`src/rtl/exc_pkg.sv`:
```
// Shared types and constants for the LEGv8 exception controller.
package exc_pkg;

    typedef enum logic {
        IDLE,
        HANDLER
    } exc_state_e;

    localparam logic [3:0] ESR_INVOP   = 4'd1;
    localparam logic [3:0] ESR_IRQ     = 4'd2;
    localparam logic [3:0] ESR_BADERET = 4'd3;

    localparam int unsigned DOUBLE_FAULT_BIT = 63;

    localparam logic [1:0] MRS_ELR    = 2'b00;
    localparam logic [1:0] MRS_ESR    = 2'b01;
    localparam logic [1:0] MRS_STATUS = 2'b10;

endpackage

```
`src/rtl/exc_ctrl_if.sv`:
```
// Datapath-side bundle of the exception controller: event inputs, redirect strobes, sysregs.
interface exc_ctrl_if #(
    parameter int unsigned N = 64
);
    logic         ExtIRQ;
    logic         InvOp;
    logic         ERet;
    logic [N-1:0] PC;
    logic [1:0]   MrsSel;
    logic         Exc;
    logic [N-1:0] ExcVector;
    logic         ERetTaken;
    logic         Squash;
    logic [N-1:0] ELR;
    logic [N-1:0] ESR;
    logic         InHandler;
    logic         ExtIAck;
    logic [N-1:0] MrsData;

    modport master (
        output ExtIRQ, InvOp, ERet, PC, MrsSel,
        input  Exc, ExcVector, ERetTaken, Squash, ELR, ESR, InHandler, ExtIAck, MrsData
    );

    modport slave (
        input  ExtIRQ, InvOp, ERet, PC, MrsSel,
        output Exc, ExcVector, ERetTaken, Squash, ELR, ESR, InHandler, ExtIAck, MrsData
    );
endinterface

```
`src/rtl/exc_sysregs.sv`:
```
// ELR/ESR storage with load enables and the combinational MRS read mux.
module exc_sysregs
    import exc_pkg::*;
#(
    parameter int unsigned N = 64
) (
    input  logic         clk,
    input  logic         reset,
    input  logic         i_elr_we,
    input  logic [N-1:0] i_elr_d,
    input  logic         i_esr_we,
    input  logic [N-1:0] i_esr_d,
    input  logic [1:0]   i_mrs_sel,
    input  logic         i_in_handler,
    output logic [N-1:0] o_elr,
    output logic [N-1:0] o_esr,
    output logic [N-1:0] o_mrs_data
);
    logic [N-1:0] r_elr;
    logic [N-1:0] r_esr;

    always_ff @(posedge clk) begin
        if (reset) begin
            r_elr <= '0;
            r_esr <= '0;
        end else begin
            if (i_elr_we) r_elr <= i_elr_d;
            if (i_esr_we) r_esr <= i_esr_d;
        end
    end

    // Reads see the pre-edge contents, so an MRS in a trapping cycle gets old values.
    always_comb begin
        o_mrs_data = '0;
        case (i_mrs_sel)
            MRS_ELR:    o_mrs_data = r_elr;
            MRS_ESR:    o_mrs_data = r_esr;
            MRS_STATUS: o_mrs_data = {{(N-1){1'b0}}, i_in_handler};
            default:    o_mrs_data = '0;
        endcase
    end

    assign o_elr = r_elr;
    assign o_esr = r_esr;

endmodule

```
`src/rtl/exc_ctrl.sv`:
```
// Exception/interrupt controller for the single-cycle LEGv8 datapath: trap FSM and redirect strobes.
module exc_ctrl
    import exc_pkg::*;
#(
    parameter int unsigned N          = 64,
    parameter logic [N-1:0] EXC_VECTOR = 64'h00000000000000D8
) (
    input logic       clk,
    input logic       reset,
    exc_ctrl_if.slave bus
);
    exc_state_e   r_state;
    exc_state_e   w_state_next;
    logic         r_ext_iack;
    logic         w_iack_next;
    logic         w_exc;
    logic         w_eret_taken;
    logic         w_elr_we;
    logic         w_esr_we;
    logic [N-1:0] w_esr_d;
    logic [N-1:0] w_elr;
    logic [N-1:0] w_esr;
    logic [N-1:0] w_mrs_data;

    always_ff @(posedge clk) begin
        if (reset) begin
            r_state    <= IDLE;
            r_ext_iack <= 1'b0;
        end else begin
            r_state    <= w_state_next;
            r_ext_iack <= w_iack_next;
        end
    end

    always_comb begin
        w_state_next = r_state;
        w_iack_next  = 1'b0;
        w_exc        = 1'b0;
        w_eret_taken = 1'b0;
        w_elr_we     = 1'b0;
        w_esr_we     = 1'b0;
        w_esr_d      = w_esr;
        case (r_state)
            IDLE: begin
                if (bus.InvOp) begin
                    w_exc        = 1'b1;
                    w_elr_we     = 1'b1;
                    w_esr_we     = 1'b1;
                    w_esr_d      = {{(N-4){1'b0}}, ESR_INVOP};
                    w_state_next = HANDLER;
                end else if (bus.ERet) begin
                    w_exc        = 1'b1;
                    w_elr_we     = 1'b1;
                    w_esr_we     = 1'b1;
                    w_esr_d      = {{(N-4){1'b0}}, ESR_BADERET};
                    w_state_next = HANDLER;
                end else if (bus.ExtIRQ) begin
                    w_exc        = 1'b1;
                    w_elr_we     = 1'b1;
                    w_esr_we     = 1'b1;
                    w_esr_d      = {{(N-4){1'b0}}, ESR_IRQ};
                    w_iack_next  = 1'b1;
                    w_state_next = HANDLER;
                end
            end
            HANDLER: begin
                // IRQs are masked here; only a fault or ERET can act.
                if (bus.InvOp) begin
                    w_exc                     = 1'b1;
                    w_esr_we                  = 1'b1;
                    w_esr_d[DOUBLE_FAULT_BIT] = 1'b1;
                end else if (bus.ERet) begin
                    w_eret_taken = 1'b1;
                    w_state_next = IDLE;
                end
            end
            default: w_state_next = IDLE;
        endcase
    end

    exc_sysregs #(
        .N (N)
    ) u_sysregs (
        .clk          (clk),
        .reset        (reset),
        .i_elr_we     (w_elr_we),
        .i_elr_d      (bus.PC),
        .i_esr_we     (w_esr_we),
        .i_esr_d      (w_esr_d),
        .i_mrs_sel    (bus.MrsSel),
        .i_in_handler (r_state == HANDLER),
        .o_elr        (w_elr),
        .o_esr        (w_esr),
        .o_mrs_data   (w_mrs_data)
    );

    assign bus.Exc       = w_exc;
    assign bus.Squash    = w_exc;
    assign bus.ERetTaken = w_eret_taken;
    assign bus.ExcVector = EXC_VECTOR;
    assign bus.ELR       = w_elr;
    assign bus.ESR       = w_esr;
    assign bus.InHandler = (r_state == HANDLER);
    assign bus.ExtIAck   = r_ext_iack;
    assign bus.MrsData   = w_mrs_data;

endmodule

```
`src/flat_wrapper.sv`:
```
// flat-port wrapper written by rule: the top's interface ports become plain ports
module exc_ctrl_flat import exc_pkg::*;
#(
    parameter int unsigned N          = 64,
    parameter logic [N-1:0] EXC_VECTOR = 64'h00000000000000D8
)
  (clk, reset, bus_ExtIRQ, bus_InvOp, bus_ERet, bus_PC, bus_MrsSel, bus_Exc, bus_ExcVector, bus_ERetTaken, bus_Squash, bus_ELR, bus_ESR, bus_InHandler, bus_ExtIAck, bus_MrsData);
  exc_ctrl_if #(.N(N)) bus_i ();
  input logic clk;
  input logic reset;
  input wire logic [$bits(bus_i.ExtIRQ)-1:0] bus_ExtIRQ;
  input wire logic [$bits(bus_i.InvOp)-1:0] bus_InvOp;
  input wire logic [$bits(bus_i.ERet)-1:0] bus_ERet;
  input wire logic [$bits(bus_i.PC)-1:0] bus_PC;
  input wire logic [$bits(bus_i.MrsSel)-1:0] bus_MrsSel;
  output wire logic [$bits(bus_i.Exc)-1:0] bus_Exc;
  output wire logic [$bits(bus_i.ExcVector)-1:0] bus_ExcVector;
  output wire logic [$bits(bus_i.ERetTaken)-1:0] bus_ERetTaken;
  output wire logic [$bits(bus_i.Squash)-1:0] bus_Squash;
  output wire logic [$bits(bus_i.ELR)-1:0] bus_ELR;
  output wire logic [$bits(bus_i.ESR)-1:0] bus_ESR;
  output wire logic [$bits(bus_i.InHandler)-1:0] bus_InHandler;
  output wire logic [$bits(bus_i.ExtIAck)-1:0] bus_ExtIAck;
  output wire logic [$bits(bus_i.MrsData)-1:0] bus_MrsData;
  assign bus_i.ExtIRQ = bus_ExtIRQ;
  assign bus_i.InvOp = bus_InvOp;
  assign bus_i.ERet = bus_ERet;
  assign bus_i.PC = bus_PC;
  assign bus_i.MrsSel = bus_MrsSel;
  assign bus_Exc = bus_i.Exc;
  assign bus_ExcVector = bus_i.ExcVector;
  assign bus_ERetTaken = bus_i.ERetTaken;
  assign bus_Squash = bus_i.Squash;
  assign bus_ELR = bus_i.ELR;
  assign bus_ESR = bus_i.ESR;
  assign bus_InHandler = bus_i.InHandler;
  assign bus_ExtIAck = bus_i.ExtIAck;
  assign bus_MrsData = bus_i.MrsData;
  exc_ctrl #(.N(N), .EXC_VECTOR(EXC_VECTOR)) u_core (.clk(clk), .reset(reset), .bus(bus_i));
endmodule
```
`config.mk`:
```
export PLATFORM = ihp-sg13g2
export DESIGN_NAME = exc_ctrl_flat
export DESIGN_NICKNAME = d
export VERILOG_FILES = /design/src/rtl/exc_pkg.sv /design/src/rtl/exc_ctrl_if.sv /design/src/rtl/exc_sysregs.sv /design/src/rtl/exc_ctrl.sv /design/src/flat_wrapper.sv
export SDC_FILE = /design/constraint.sdc
export NUM_CORES = 1
export LEC_CHECK = 0
export BUFFER_PORTS_ARGS = -buffer_cell sg13g2_buf_4
export CORE_MARGIN = 25
export CORE_UTILIZATION = 45
export DETAILED_ROUTE_END_ITERATION = 8
export PLACE_DENSITY = 0.79
export SETUP_SLACK_MARGIN = 0.3
export SKIP_LAST_GASP = 1
export SLEW_MARGIN = 20
export SYNTH_ARGS = -nofsm -noshare
export SYNTH_HDL_FRONTEND = slang
export SYNTH_HIERARCHICAL = 1
export SYNTH_SLANG_ARGS = --single-unit
export TNS_END_PERCENT = 20
```
`constraint.sdc`:
```
create_clock -name clk -period 2.6 [get_ports clk]
set_input_delay 0.26 -clock clk [delete_from_list [all_inputs] [get_ports clk]]
set_output_delay 0.26 -clock clk [all_outputs]
set_load 0.02 [all_outputs]
```
== Word-level counts from Yosys, hierarchy flattened ==
Index checks and enable logic that the tools add are counted.
Cells by class
  $add $sub $neg: 0
  multiply operators: 0
  divide/modulo/power cells: 0
  magnitude comparators: 0
  eq/ne operators: 4
  shift-type cells: 0
  multiplexer cells: 18
  bitwise logic cells: 1
  reduce and logical (&&, ||, !) cells: 5
Operators with widths (number)
  $mux 64: 3
  $pmux 64 s3: 1
  $mux 1: 11
  $pmux 1 s2: 3
  $reduce_and 3->1: 2
  $ne 4x4->1 const B: 1
  $reduce_or 4->1: 1
  $reduce_bool 3->1: 1
  $eq 2x1->1 const B: 1
  $eq 2x2->1 const B: 1
  $logic_not 2->1: 1
  $ne 2x2->1 const B: 1
  $not 1->1: 1
Word-level totals
  flip-flop bits (word level): 130
  bits in latches: 0
  bits in writable memories: 0
  bits in read-only memories: 0
  logic and storage cells: 33
  memories: 0

== Longest topological paths before layout ==
Gate-level depths: netlist (run 1).
  depth after elaboration: 5
  mapped depth: 8
  mapped depth without buffers: 5

== Cells and area by module ==
The synthesis (run 1) kept the hierarchy.
Modules (own cells, without submodules)
  exc_sysregs: times used 1, cells each 768, area each 12800.6 um^2, sequential area each 6270.6 um^2
  exc_ctrl: times used 1, cells each 155, area each 1805.3 um^2, sequential area each 98.0 um^2

== Worst setup path before layout (run 1) ==
OpenSTA, ideal clock, no wires.
  path type: register to register
  from: reg u_core.r_state (netlist: u_core/bus.InHandler)
  to: reg u_core.u_sysregs.r_esr[58] (netlist: u_core/u_sysregs/o_esr[58])
  setup time: 0.124 ns
  data arrival time: 1.049 ns
  required time: 2.476 ns
  setup slack: 1.427 ns
  stages on the path, launching flop included: 8
  buffers on the path: 2
  period minus slack after synthesis: 1.173 ns
  path through: dfrbpq_1 > inv_1 > o21ai_1 > nand2_1 > buf_16 > buf_8 > nand2b_1 > a21oi_1
On the way
  longest elaborated chain between the ends: 3
RTL lines
  from (decl): RTL line exc_ctrl.sv:12  | exc_state_e r_state;
  from (signal assigned): RTL line exc_ctrl.sv:30  | r_state <= w_state_next;
  $not 1->1 (no source line)
  $pmux 1 s2 *
  named net bus_Exc: RTL line flat_wrapper.sv:16  | output wire logic [$bits(bus_i.Exc)-1:0] bus_Exc;
  $reduce_and 3->1 (no source line) *
  to (signal assigned): RTL line exc_sysregs.sv:28  | if (i_esr_we) r_esr <= i_esr_d;
  to (decl): RTL line exc_sysregs.sv:20  | logic [N-1:0] r_esr;
Mark *: on every way through the listed nets, which the timed path passes. The rest lies on a longest branch.
A chain may end at the register's enable or synchronous reset.

== Worst setup path after layout (run 1) ==
  from: in bus_MrsSel[0]
  to: out bus_MrsData[37]
On the way
  longest elaborated chain between the ends: 2
RTL lines
  from (decl): RTL line flat_wrapper.sv:15  | input wire logic [$bits(bus_i.MrsSel)-1:0] bus_MrsSel;
  $eq 2x2->1 (tied with other cells): RTL line exc_sysregs.sv:35  | case (i_mrs_sel)
  $pmux 64 s3 *: RTL line exc_sysregs.sv:35
  to (decl): RTL line flat_wrapper.sv:24  | output wire logic [$bits(bus_i.MrsData)-1:0] bus_MrsData;
Every way passes the cells marked *; elsewhere a longest branch is shown, timed or not.

==> qor_table.md, run 1 <==
| Group | Parameter | This run |
| --- | --- | --- |
| drt | Via/cell ratio | 5.082 |
| clock network | Number of buffers inserted by hold repair at cts | 0 |
| placed design | DP HPWL | 31150 microns |
| worst setup path | CP peak stage delay | 170 ps |
| placed design | Pre-CTS setup slack | 1103 ps |
| timing | Remaining max-slew budget at the tightest pin | 89.68% |
| timing | Number of failing hold endpoints at the final stage | 0 |
| worst setup path | Critical path required time | 2340 ps |
| hold path | Worst hold path cell count | 2 |
| worst setup path | Worst setup path start | bus_MrsSel[0] |
| status | Failing checks | max-fanout violations |
| power and ir drop | Net switching share of the total power | 18.59% |
| floorplanning | Starting utilization of the core area | 45.80% |
| drt | Total vias in the final route | 7145 |
| timing | Setup Skew | 9.241 ps |
| hold path | Class of the tightest hold or removal check | in -> reg |
| worst setup path | Reg2reg end | u_core/u_sysregs/o_esr[21] |
| drt | First drt pass iteration count | 4 |
| synthesis | Number of register bits inferred by synthesis | 130 |
| power and ir drop | Part of the total power dissipated in combinational logic | 10.1% |
| timing | Final worst path period share | 55.98% |
| timing | Unrepaired setup endpoints after global routing | false |
| worst setup path | FF-to-FF Start | u_core/bus.InHandler |
| flow run | Max capacitance violation total | 0 |
| hold path | End point of the worst hold path | u_core/bus.ExtIAck |
| drt | Residual DRC | 0 |
| timing | Post-route worst setup slack | 1145 ps |
| worst setup path | Slowest stage cell, crit path | sg13g2_buf_1 |
| worst setup path | Category of the worst setup path capture point | output port |
| floorplanning | Placeable core area | 0.03189 sq mm |
| power and ir drop | Sequential cell fraction of total power | 47.2% |
| cells and area | Fraction of layout cells with a size suffix above 1 | 31.44% |
| floorplanning | Number of primary I/O pins | 332 |
| synthesis | Area of the mapped netlist | 0.01461 sq mm |
| status | Run status | finished with violations |
| worst setup path | Startpoint type of the worst setup path | input port |
| worst setup path | Reg2Reg Setup Slack | 1150 ps |
| drt | Aggregate routed wire length | 37680 microns |
| timing | Highest achievable clock rate | 0.6871 GHz |
| worst setup path | Category of the critical setup timing path | in -> out |
| drt | Remaining antenna violation count after routing | 0 |
| power and ir drop | Worst supply voltage drop on vdd | 5939 uV |
| timing | Post-layout minimum cycle time | 1456 ps |
| floorplanning | Die ar. | 0.05297 sq mm |
| power and ir drop | Net load switching power | 1.115 mW |
| clock network | Clock slew at the register clock pins of the worst setup and hold paths | 20 ps |
| synthesis | Mapped Avg Cell Area | 15.82 sq um |
| worst setup path | Crit path arrival time | 1200 ps |
| cells and area | Layout overhead on the synthesized area | 37.39% |
| worst setup path | Ordered list of cells on the worst path | buf_4 > buf_1 > buf_1 > buf_1 > buf_1 > nand2_1 > a21oi_1 > buf_4 |
| clock network | CTS max path bufs | 3 |
| synthesis | Sequential share of the synthesized area | 43.60% |
| timing | Slew at the pin with the worst max-slew slack | 258.8 ps |
| floorplanning | Die Height | 230.2 microns |
| grt | Number of global-route vias before repair | 7276 |
| cells and area | Inserted Diodes | 0 |
| worst setup path | Most repeated library cell on the critical path | sg13g2_buf_1 |
| grt | Maximum number of pins on one net before global-route repair | 17 |
| clock network | Clock tree from TritonCTS | built |
| clock network | # resized after CTS | 0 |
| synthesis | Gate count after technology mapping | 923 |
| power and ir drop | Leakage power | 894.1 nW |
| timing | Count of endpoints failing setup in the final report | 0 |
| synthesis | Prevailing post-synth register cell | sg13g2_dfrbpq_1 |
| synthesis | Proportion of netlist area held by the largest area contributor | 43.60% |
| grt | Total global-route track usage | 9.227% |
| worst setup path | Critical path fanouts, max | 8 |
| synthesis | Largest cells by area after synthesis | sg13g2_dfrbpq_1 44%, sg13g2_nand2b_1 12%, sg13g2_a21oi_1 10% |
| floorplanning | Tapcells | 0 |
| floorplanning | Number of rows in the core area | 47 |
| power and ir drop | Power per cell area | 299.1 mW/mm^2 |
| grt | First-pass GRT wire length | 54940 microns |
| floorplanning | Die Span X | 230.2 microns |
| placed design | Port Buffer Count | 267 |
| drt | Iter 0 DRT Violations | 377 |
| clock network | Worst-Skew Late Latency | 370 ps |
| grt | Total congestion overflow | 0 |
| clock network | Cts bufs inserted | 49 |
| power and ir drop | Clock power frac | 42.6% |
| clock network | Number of buffers inserted by post-CTS setup repair | 0 |
| timing | Number of max-fanout violations in the final report | 1 |
| synthesis | Yosys cell types | 23 |
| worst setup path | Reg2Reg Depth | 9 |
| power and ir drop | Design internal power | 4.885 mW |
| grt | Antenna violations before repair | 0 |
| synthesis | Synth area leader | sg13g2_dfrbpq_1 |
| drt | WL/cell | 26.80 microns |
| cells and area | Number of nets in the layout | 1477 |
| placed design | Placer congestion estimate | 0.5871 |
| synthesis | Count of synthesis-stage warnings from yosys | 5 |
| clock network | Number of H-tree levels | 5 |
| timing | Max-slew violation count | 0 |
| clock network | CTS sink cnt | 130 |
| hold path | Source of the worst hold timing path | bus_ERet |
| timing | TNS Setup | 0 ps |
| clock network | Buffer type at the clock tree root | sg13g2_buf_8 |
## cell families after synthesis
group / Yosys count / share of synthesized area, %
buffers and inverters: 140 / 14.71
multiplexers: 2 / 0.2484
other: 3 / 0.1491
AO/OA/AOI/OAI: 196 / 13.34
flip-flops: 130 / 43.60
AND/OR/NAND/NOR: 452 / 27.95
## synth_stat cells (2+ instances only)
cell             number
sg13g2_inv_1          5
sg13g2_buf_2         14
sg13g2_o21ai_1        2
sg13g2_buf_1         65
sg13g2_nand2_1      163
sg13g2_nor4_1         2
sg13g2_nor2b_2       59
sg13g2_buf_8         34
sg13g2_nor2b_1        3
sg13g2_buf_16        13
sg13g2_dfrbpq_1     130
sg13g2_a21oi_1      162
sg13g2_a21oi_2       31
sg13g2_nand2_2       30
sg13g2_tiehi          2
sg13g2_nand2b_1     192
sg13g2_buf_4          9
sg13g2_mux2_1         2
## power by group through the flow
stage	clock network, mW	registers, mW	logic [mW]
detailed placement	0	2.85	0.596
floorplan	0	2.88	0.453
global route	2.69	2.84	0.660
CTS	2.59	2.83	0.599
finish	2.56	2.83	0.608
global placement	0	2.85	0.587
## per-stage QoR
stage                     total power, mW  instances  utilization, %  cell area [sq um]  hold slack [ps]
after floorplan                     3.331       1114               -              15990            318.7
after global placement              3.441       1355           58.17              18550            307.0
after detailed placement            3.451       1355           58.17              18550            312.1
after CTS                           6.023       1406           62.92              20070            34.22
after global routing                6.188       1406           62.92              20070            20.44
final                               6.001       1406           62.92              20070            55.77
## metal layers
| metal | up-vias | routed length [microns] | GRT usage [%] |
|---|---|---|---|
| Metal1 | 3767 | - | - |
| Metal2 | 3249 | 20370 | 23.40 |
| Metal5 | - | 0 | 0 |
| Metal4 | 0 | 1008 | 0.2423 |
| Metal3 | 129 | 16290 | 14.26 |
## sequential cells by signal, summed over array words and instances (netlist names)
signal                  flops
u_core/u_sysregs/o_esr     64
u_core/u_sysregs/o_elr     64
u_core/bus.InHandler        1
u_core/bus.ExtIAck          1
## critical path: cells and delay by family
family / cells / cell delay, ps
AND/OR/NAND/NOR: 1 / 80
AO/OA/AOI/OAI: 1 / 80
buffers and inverters: 6 / 770
## layout by cell type, fill, tap and decap left out, drive strengths merged, types with 2 or more instances in the layout
master,instances
a21oi,193
buf,425
dfrbpq,130
inv,7
mux2,2
nand2,193
nand2b,192
nor2b,62
nor4,2
o21ai,2
tiehi,134
tielo,60
## layout make-up
class,count,area (sq um)
multi-input cells,650,6067
clock inverters,2,10.89
inverters,5,27.22
tie cells,194,1408
fillers,1649,11830
repair buffers,376,4681
clock buffers,49,1504
flip-flops and latches,130,6369
## worst max path at each step
stage / endpoint / slack (ps) / depth (start not counted)
6_report: bus_MrsData[37] / 1140 / 8
5_1_grt: u_core/u_sysregs/o_esr[20] / 980 / 8
4_1_cts: bus_MrsData[50] / 1130 / 7
3_5_place_dp: u_core/u_sysregs/o_esr[23] / 1100 / 9
3_3_place_gp: u_core/u_sysregs/o_elr[19] / 1140 / 8
2_1_floorplan: u_core/u_sysregs/o_esr[58] / 1430 / 7
No activity file was read; power rests on OpenSTA's default activity.
==> run 2: changes to the inputs <==
--- a/config.mk
+++ b/config.mk
@@ -5,6 +5,7 @@
 export SDC_FILE = /design/constraint.sdc
 export NUM_CORES = 1
 export LEC_CHECK = 0
+export ABC_AREA = 1
 export BUFFER_PORTS_ARGS = -buffer_cell sg13g2_buf_4
 export CORE_MARGIN = 25
 export CORE_UTILIZATION = 45
==> constraint.sdc (replaced) <==
create_clock -name clk -period 1.4 [get_ports clk]
set_input_delay 0.14 -clock clk [delete_from_list [all_inputs] [get_ports clk]]
set_output_delay 0.14 -clock clk [all_outputs]
set_load 0.02 [all_outputs]
==> run 2 against run 1 <==
Compared with the run above: the run still ends with max-fanout violations unresolved; hold slack improved by 34 ps; setup slack got worse by 890 ps; sequential power grew 97%; wire length increased by 6.8%; global-route usage grew 0.85 points; cell area is 6.4% higher; register-to-register slack lost 850 ps; critical path depth down 2; sequential share of layout area is 1.9 points lower; via count rose by 5.3%; area after synthesis down 2.5%; largest cell class unchanged.
==> qor_table.md, run 2 <==
| Group | Parameter | This run | Change |
| --- | --- | --- | --- |
| synthesis | Number of register bits inferred by synthesis | 130 | unchanged |
| synthesis | Top cell types by occurrence after synthesis | 258 x sg13g2_nor2_1, 130 x sg13g2_dfrbpq_1, 129 x sg13g2_nor3_1 |  |
| cells and area | Top library cells by usage in the layout, fill and taps aside | 281 x sg13g2_buf_4, 256 x sg13g2_nor2_1, 134 x sg13g2_tiehi |  |
| synthesis | Largest cells by area after synthesis | sg13g2_dfrbpq_1 45%, sg13g2_nor2_1 13%, sg13g2_nor3_1 8.2% |  |
| worst setup path | Reg2Reg Setup Slack | 300 ps | -850 ps |
| status | Run status | finished with violations |  |
| synthesis | Count leader, synth | sg13g2_nor2_1 |  |
| cells and area | Inserted Diodes | 0 | unchanged |
| clock network | Cts bufs inserted | 49 | unchanged |
| timing | Worst-case hold slack | 89.74 ps | +33.97 ps |
| synthesis | Gate count after technology mapping | 923 | unchanged |
| floorplanning | Placeable core area | 0.03080 sq mm | -3.4% |
| synthesis | Area of the mapped netlist | 0.01424 sq mm | -2.5% |
| grt | First-pass GRT wire length | 58850 microns | +7.1% |
| worst setup path | Reg2Reg Depth | 8 | -1 |
| clock network | CTS max path bufs | 3 | unchanged |
| floorplanning | Starting utilization of the core area | 46.24% | +0.44 points |
| grt | Maximum number of pins on one net before global-route repair | 17 | unchanged |
| timing | Setup Skew | 4.245 ps | -4.995 ps |
| grt | Number of global-route vias before repair | 7702 | +5.9% |
| worst setup path | Critical path destination | bus_Squash |  |
| cells and area | Layout overhead on the synthesized area | 49.96% |  |
| worst setup path | Logic depth of the worst path, buffers included | 6 | -2 |
| cells and area | Final std cells w/o fill | 1497 | +6.5% |
| worst setup path | Startpoint type of the worst setup path | flip-flop |  |
| worst setup path | Ordered list of cells on the worst path | inv_8 > o21ai_1 > nand2_2 > buf_2 > buf_8 > buf_8 |  |
| worst setup path | Most repeated library cell on the critical path | sg13g2_buf_8 |  |
| timing | Count of endpoints failing setup in the final report | 0 | unchanged |
| placed design | Port Buffer Count | 267 | unchanged |
| clock network | Clock tree from TritonCTS | built |  |
| drt | WL/cell | 26.89 microns | +0.34% |
| cells and area | Leading cell type in the layout, fill and taps excluded | sg13g2_buf_4 |  |
| power and ir drop | Power per cell area | 577.6 mW/mm^2 | +93% |
| synthesis | Mapped Avg Cell Area | 15.43 sq um | -2.5% |
| worst setup path | Critical path required time | 1260 ps | -1080 ps |
| cells and area | Fraction of layout cells with a size suffix above 1 | 34.60% | +3.2 points |
| synthesis | Main combinational cell family by area after synthesis | simple AND/OR/NAND/NOR gates |  |
| timing | Slew at the pin with the worst max-slew slack | 190.3 ps | -68.43 ps |
| power and ir drop | Leakage power | 792.7 nW | -11% |
| synthesis | Yosys cell types | 24 | +4.3% |
| synthesis | Area fraction in and, or, nand and nor cells after synthesis | 32.49% | +4.5 points |
| cells and area | Final instance area | 0.02135 sq mm | +6.4% |
| worst setup path | Cell family with the largest share of critical-path delay | buffers and inverters |  |
| timing | Number of failing hold endpoints at the final stage | 0 | unchanged |
| drt | Via/cell ratio | 5.026 | -1.1% |
| worst setup path | Reg2reg end | u_core/u_sysregs/o_esr[2] |  |
| worst setup path | Slowest stage cell, crit path | sg13g2_dfrbpq_2 |  |
| clock network | Worst-Skew Late Latency | 360 ps | about the same |
| synthesis | Prevailing post-synth register cell | sg13g2_dfrbpq_1 |  |
| timing | Max-slew violation count | 0 | unchanged |
| synthesis | Synth area leader | sg13g2_dfrbpq_1 |  |
| synthesis | Share of the synthesized area in compound gates (AO/OA/AOI/OAI) | 4.281% | -9.1 points |
| status | Failing checks | max-fanout violations |  |
| worst setup path | Worst path buffer plus inverter count | 4 | -2 |
| worst setup path | Worst setup path start | u_core/bus.InHandler |  |
| clock network | CTS sink cnt | 130 | unchanged |
| worst setup path | Critical path fanouts, max | 4 | -4 |
| drt | Remaining antenna violation count after routing | 0 | unchanged |
| synthesis | Multiplexer share of the synthesized area | 0% | -0.25 points |
| timing | TNS Setup | 0 ps | unchanged |
| placed design | DP HPWL | 31160 microns | about the same |
| timing | Highest achievable clock rate | 0.8720 GHz |  |
| drt | Total vias in the final route | 7524 | +5.3% |
| worst setup path | CP peak stage delay | 210 ps | +40 ps |
| placed design | # placed instances | 1370 | +1.1% |
| timing | Number of max-fanout violations in the final report | 1 | unchanged |
| clock network | Clock slew at the register clock pins of the worst setup and hold paths | 30 ps | about the same |
| floorplanning | Die ar. | 0.05193 sq mm | -2.0% |
| synthesis | Sequential share of the synthesized area | 44.72% | +1.1 points |
| worst setup path | FF-to-FF Start | u_core/bus.InHandler |  |
| timing | Remaining max-slew budget at the tightest pin | 92.41% | +2.7 points |
| floorplanning | Die Height | 227.9 microns | -0.99% |
| clock network | Buffer type at the clock tree root | sg13g2_buf_8 |  |
| power and ir drop | Total Power Consumption | 12.33 mW | +110% |
| grt | Total congestion overflow | 0 | unchanged |
| timing | Final worst path period share | 81.91% |  |
| synthesis | Xor/xnor cell area share of the yosys netlist | 0% | unchanged |
| drt | Iter 0 DRT Violations | 503 | +33% |
| worst setup path | Category of the critical setup timing path | reg -> out |  |
| worst setup path | Crit path arrival time | 1010 ps | -190 ps |
| floorplanning | Number of primary I/O pins | 332 | unchanged |
| drt | Aggregate routed wire length | 40250 microns | +6.8% |
| synthesis | Count of synthesis-stage warnings from yosys | 5 | unchanged |
| worst setup path | Category of the worst setup path capture point | output port |  |
| floorplanning | Die Span X | 227.9 microns | -0.99% |
| power and ir drop | Worst supply voltage drop on vdd | 7335 uV | +23% |
| cells and area | Number of nets in the layout | 1568 | +6.2% |
| drt | Residual DRC | 0 | unchanged |
| placed design | Area after DPL | 0.01833 sq mm | -1.2% |
| timing | Post-layout minimum cycle time | 1147 ps |  |
| clock network | Number of H-tree levels | 5 | unchanged |
| hold path | Class of the tightest hold or removal check | in -> reg |  |
| placed design | Placer congestion estimate | 0.6047 | +3.0% |
| floorplanning | Tapcells | 0 | unchanged |
| flow run | Max capacitance violation total | 0 | unchanged |
| grt | Antenna violations before repair | 0 | unchanged |
| synthesis | Proportion of netlist area held by the largest area contributor | 44.72% | +1.1 points |
| timing | Unrepaired setup endpoints after global routing | true |  |
| floorplanning | Number of rows in the core area | 46 | -2.1% |
| drt | First drt pass iteration count | 5 | +1 |
| grt | Total global-route track usage | 10.07% | +0.85 points |
==> run 2: cell count changes after synthesis, moves of 3 or more <==
| cell | previous run | this run |
|---|---|---|
| sg13g2_inv_4 | 0 | 3 |
| sg13g2_o21ai_1 | 2 | 65 |
| sg13g2_inv_1 | 5 | 67 |
| sg13g2_a21oi_2 | 31 | 0 |
| sg13g2_nand2b_1 | 192 | 0 |
| sg13g2_buf_4 | 9 | 14 |
| sg13g2_buf_16 | 13 | 19 |
| sg13g2_buf_8 | 34 | 28 |
| sg13g2_nand2_1 | 163 | 8 |
| sg13g2_nand2_2 | 30 | 62 |
| sg13g2_a21oi_1 | 162 | 1 |
| sg13g2_buf_2 | 14 | 0 |
| sg13g2_nor2_1 | 0 | 258 |
| sg13g2_nor3_1 | 1 | 129 |
==> run 2: cells by family (layout without fill, tap and decap cells) <==
kind of cell           after synthesis  after routing
buffers and inverters              197            580
other                                3            194
flip-flops                         130            130
AO/OA/AOI/OAI                       67             67
AND/OR/NAND/NOR                    526            526
==> run 2: cell type report <==
class / instances / area (sq um)
fillers: 1432 / 9444
flip-flops and latches: 130 / 6370
repair buffers: 458 / 6336
multi-input cells: 593 / 5309
clock buffers: 49 / 1504
tie cells: 194 / 1408
inverters: 71 / 415.5
clock inverters: 2 / 10.89
==> run 2: worst min-delay path by stage <==
stage / depth (start not counted) / endpoint / startpoint / slack (ps)
2_1_floorplan: 1 / u_core/bus.ExtIAck / bus_ERet / 200
3_3_place_gp: 2 / u_core/bus.ExtIAck / bus_InvOp / 310
3_5_place_dp: 2 / u_core/bus.ExtIAck / bus_InvOp / 300
4_1_cts: 3 / u_core/u_sysregs/o_elr[56] / bus_PC[56] / 6
5_1_grt: 4 / u_core/bus.InHandler / bus_ERet / 80
6_report: 4 / u_core/bus.InHandler / bus_ERet / 90
==> run 2: what timing repair did <==
action | in CTS | in global routing
pin swaps | 1 | 2
gates resized for setup | 19 | 53
setup buffers | 6 | 3
endpoints found under the hold margin | 65 | 1
setup endpoints to repair | 120 | 153
hold buffers | 66 | 1
==> run 2: per-layer routing <==
| metal | vias to the layer above | routed length [microns] | global-route usage (%) |
|---|---|---|---|
| Metal1 | 3886 | - | - |
| Metal2 | 3466 | 22230 | 25.78 |
| Metal3 | 172 | 16970 | 15.35 |
| Metal4 | 0 | 1049 | 0.3051 |
| Metal5 | - | 0 | 0 |
==> run 2: metrics by stage <==
| stage | setup WS [ps] | util (%) |
|---|---|---|
| floorplan | 305.3 | - |
| global placement | 238.1 | 59.49 |
| detailed placement | 26.18 | 59.53 |
| CTS | 236.7 | 68.33 |
| global route | 179.9 | 69.34 |
| finish | 253.2 | 69.34 |
==> run 2: worst register-to-register path, stage by stage (launching register included) <==
cell	delay, ps
sg13g2_dfrbpq_2	210
sg13g2_inv_8	30
sg13g2_o21ai_1	60
sg13g2_nand2_2	130
sg13g2_buf_4	130
sg13g2_buf_1	160
sg13g2_nor2b_1	90
sg13g2_nor2_1	50
sg13g2_nor3_1	90
==> run 2: power by group <==
| group | internal, mW | switching [mW] |
|---|---|---|
| logic | 0.969 | 1.03 |
| clock network | 3.38 | 1.37 |
| registers | 5.37 | 0.204 |
==> run 3: changes to the inputs <==
--- a/config.mk
+++ b/config.mk
@@ -5,7 +5,7 @@
 export SDC_FILE = /design/constraint.sdc
 export NUM_CORES = 1
 export LEC_CHECK = 0
-export ABC_AREA = 1
+export ABC_AREA = 0
 export BUFFER_PORTS_ARGS = -buffer_cell sg13g2_buf_4
 export CORE_MARGIN = 25
 export CORE_UTILIZATION = 45
==> constraint.sdc (replaced) <==
create_clock -name clk -period 1.1 [get_ports clk]
set_input_delay 0.11 -clock clk [delete_from_list [all_inputs] [get_ports clk]]
set_output_delay 0.11 -clock clk [all_outputs]
set_load 0.02 [all_outputs]
==> run 3 against run 2 <==
Compared with the run above: the run ends with max-fanout violations, negative setup slack unresolved; combinational power up 15%; sequential share of layout area fell by 3.2 points; hold slack got worse by 33 ps; largest cell class is now non-clock buffers.
==> qor_table.md, run 3 (synthesized netlist as in run 1, its figures left out) <==
| Group | Parameter | This run | Change |
| --- | --- | --- | --- |
| status | Run status | finished with violations |  |
| status | Failing checks | max-fanout violations, negative setup slack |  |
| worst setup path | Ordered list of cells on the worst path | inv_2 > o21ai_1 > buf_1 > buf_1 > buf_1 > buf_1 > buf_1 > buf_1 > buf_1 > buf_1 > buf_1 > buf_1 > a22oi_1 > nand2_2 > a21oi_2 |  |
| clock network | CTS max path bufs | 3 | unchanged |
| worst setup path | Most repeated library cell on the critical path | sg13g2_buf_1 |  |
| cells and area | Final instance area | 0.02417 sq mm | +13% |
| worst setup path | Logic depth of the worst path, buffers included | 15 | +9 |
| drt | Iter 0 DRT Violations | 616 | +22% |
| clock network | Cts bufs inserted | 49 | unchanged |
| drt | Remaining antenna violation count after routing | 0 | unchanged |
| worst setup path | Worst setup path start | u_core/bus.InHandler |  |
| clock network | Number of H-tree levels | 5 | unchanged |
| grt | Antenna violations before repair | 0 | unchanged |
| timing | Worst-case hold slack | 56.57 ps | -33.17 ps |
| placed design | Area after DPL | 0.01918 sq mm | +4.6% |
| cells and area | Final std cells w/o fill | 1572 | +5.0% |
| worst setup path | Slowest stage cell, crit path | sg13g2_dfrbpq_2 |  |
| worst setup path | Category of the worst setup path capture point | flip-flop |  |
| floorplanning | Tapcells | 0 | unchanged |
| worst setup path | Reg2Reg Depth | 15 | +7 |
| power and ir drop | Worst supply voltage drop on vdd | 49880 uV | +580% |
| grt | Total congestion overflow | 0 | unchanged |
| timing | Highest achievable clock rate | 0.7540 GHz |  |
| worst setup path | Category of the critical setup timing path | reg -> reg |  |
| timing | Post-route worst setup slack | -226.3 ps | -479.5 ps |
| clock network | Clock tree from TritonCTS | built |  |
| floorplanning | Die Span X | 230.2 microns | +1.0% |
| worst setup path | Crit path arrival time | 1570 ps | +560 ps |
| timing | Unrepaired setup endpoints after global routing | true |  |
| timing | Number of failing hold endpoints at the final stage | 0 | unchanged |
| drt | Total vias in the final route | 8420 | +12% |
| worst setup path | Critical path required time | 1340 ps | +80 ps |
| cells and area | Leading cell type in the layout, fill and taps excluded | sg13g2_buf_4 |  |
| cells and area | Fraction of layout cells with a size suffix above 1 | 40.01% | +5.4 points |
| clock network | CTS sink cnt | 130 | unchanged |
| timing | Slew at the pin with the worst max-slew slack | 261.2 ps | +70.86 ps |
| cells and area | Number of nets in the layout | 1642 | +4.7% |
| worst setup path | FF-to-FF Start | u_core/bus.InHandler |  |
| clock network | Buffer type at the clock tree root | sg13g2_buf_8 |  |
| cells and area | Top library cells by usage in the layout, fill and taps aside | 258 x sg13g2_buf_4, 188 x sg13g2_nand2b_1, 140 x sg13g2_nand2_1 |  |
| clock network | Clock slew at the register clock pins of the worst setup and hold paths | 20 ps | about the same |
| floorplanning | Die Height | 230.2 microns | +1.0% |
| cells and area | Layout overhead on the synthesized area | 65.48% |  |
| grt | First-pass GRT wire length | 63990 microns | +8.7% |
| timing | Post-layout minimum cycle time | 1326 ps |  |
| grt | Number of global-route vias before repair | 8095 | +5.1% |
| timing | Max-slew violation count | 0 | unchanged |
| power and ir drop | Leakage power | 773.3 nW | -2.5% |
| flow run | Max capacitance violation total | 0 | unchanged |
| timing | Final worst path period share | 120.6% |  |
| placed design | Placer congestion estimate | 0.5820 | -3.8% |
| worst setup path | Reg2Reg Setup Slack | -230 ps | -530 ps |
| timing | Number of max-fanout violations in the final report | 1 | unchanged |
| floorplanning | Number of primary I/O pins | 332 | unchanged |
| floorplanning | Number of rows in the core area | 47 | +2.2% |
| drt | WL/cell | 29.57 microns | +10% |
| placed design | # placed instances | 1387 | +1.2% |
| hold path | Class of the tightest hold or removal check | in -> reg |  |
| drt | Aggregate routed wire length | 46490 microns | +15% |
| power and ir drop | Total Power Consumption | 15.16 mW | +23% |
| drt | Wire length on Metal3 | 18130 microns | +6.9% |
| floorplanning | Die ar. | 0.05297 sq mm | +2.0% |
| timing | TNS Setup | -9812 ps | -9812 ps |
| cells and area | Inserted Diodes | 0 | unchanged |
| timing | Remaining max-slew budget at the tightest pin | 89.58% | -2.8 points |
| worst setup path | Reg2reg end | u_core/u_sysregs/o_esr[1] |  |
| drt | Wire length on Metal2 | 26350 microns | +19% |
| cells and area | Layout filler cell count | 1189 | -17% |
| placed design | Pre-CTS setup slack | 42.65 ps | +16.47 ps |
| worst setup path | Critical path destination | u_core/u_sysregs/o_esr[1] |  |
| worst setup path | Critical path fanouts, max | 2 | -2 |
| worst setup path | Startpoint type of the worst setup path | flip-flop |  |
| drt | Residual DRC | 0 | unchanged |
| grt | Total global-route track usage | 10.84% | +0.77 points |
| clock network | Worst-Skew Late Latency | 370 ps | about the same |
| worst setup path | Cell family with the largest share of critical-path delay | buffers and inverters |  |
| cells and area | End-of-flow core utilization | 75.78% | +6.4 points |
| placed design | DP HPWL | 31150 microns | about the same |
| floorplanning | Starting utilization of the core area | 45.80% | -0.44 points |
| drt | First drt pass iteration count | 5 | unchanged |
| timing | Count of endpoints failing setup in the final report | 97 | +97 |
| drt | Metal4 Wirelength | 1994 microns | +90% |
| drt | Via/cell ratio | 5.356 | +6.6% |
| placed design | Port Buffer Count | 267 | unchanged |
| worst setup path | CP peak stage delay | 180 ps | -30 ps |
| timing | Setup Skew | 7.380 ps | +3.135 ps |
| worst setup path | Worst path buffer plus inverter count | 11 | +7 |
| power and ir drop | Power per cell area | 627.1 mW/mm^2 | +8.6% |
| hold path | Source of the worst hold timing path | bus_InvOp |  |
| floorplanning | Placeable core area | 0.03189 sq mm | +3.6% |
| grt | Maximum number of pins on one net before global-route repair | 17 | unchanged |
[run 3: cell count changes in the layout (fill, tap and decap cells not counted), sizes merged, moves of 2 or more]
cell	delta
nor2	-258
a21oi	+192
nand2b	+192
nor3	-128
nand2	+123
buf	+84
inv	-66
o21ai	-63
mux2	+2
nand3	-2
[run 3: metal layers]
metal | share of wire, % | track usage (%) | vias up
Metal5 | 0.024 | 0 | -
Metal4 | 4.3 | 0.4511 | 4
Metal3 | 39 | 15.27 | 313
Metal2 | 57 | 29.21 | 3992
Metal1 | - | - | 4111
[run 3: what timing repair did]
action                     4_1_cts  5_1_grt
hold buffers                    67        0
pin swaps                       44       26
resized for setup              136      100
hold endpoints to repair        66        0
setup endpoints to repair      324      326
setup buffers                   50       16
[run 3: power breakdown]
| part | switching, mW | internal (mW) | total (mW) |
|---|---|---|---|
| sequential | 0.0912 | 6.62 | 6.71 |
| combinational | 1.03 | 1.27 | 2.31 |
| clock | 1.82 | 4.32 | 6.14 |
| total | 2.95 | 12.2 | 15.2 |
[run 3: worst min path at each step]
stage / slack [ps] / depth (start not counted) / end
floorplan: 170 / 1 / u_core/bus.InHandler
global placement: 270 / 2 / u_core/bus.ExtIAck
detailed placement: 280 / 2 / u_core/bus.ExtIAck
CTS: 20 / 3 / u_core/bus.InHandler
global route: 10 / 3 / u_core/bus.InHandler
finish: 60 / 3 / u_core/bus.InHandler
[run 3: worst min-delay path, cell delays in order]
cell and delay (ps):
sg13g2_buf_4 70, sg13g2_nor4_1 120, sg13g2_nor3_1 90
[run 3: layout make-up]
type / instances / area [sq um] / area share, %
Multi-Input combinational cell: 650 / 6407 / 26.51
Timing Repair Buffer: 541 / 8377 / 34.66
Inverter: 5 / 29.03 / 0.1201
Sequential cell: 130 / 6427 / 26.59
Tie cell: 194 / 1408 / 5.825
Clock buffer: 50 / 1511 / 6.253
Clock inverter: 2 / 10.89 / 0.04504
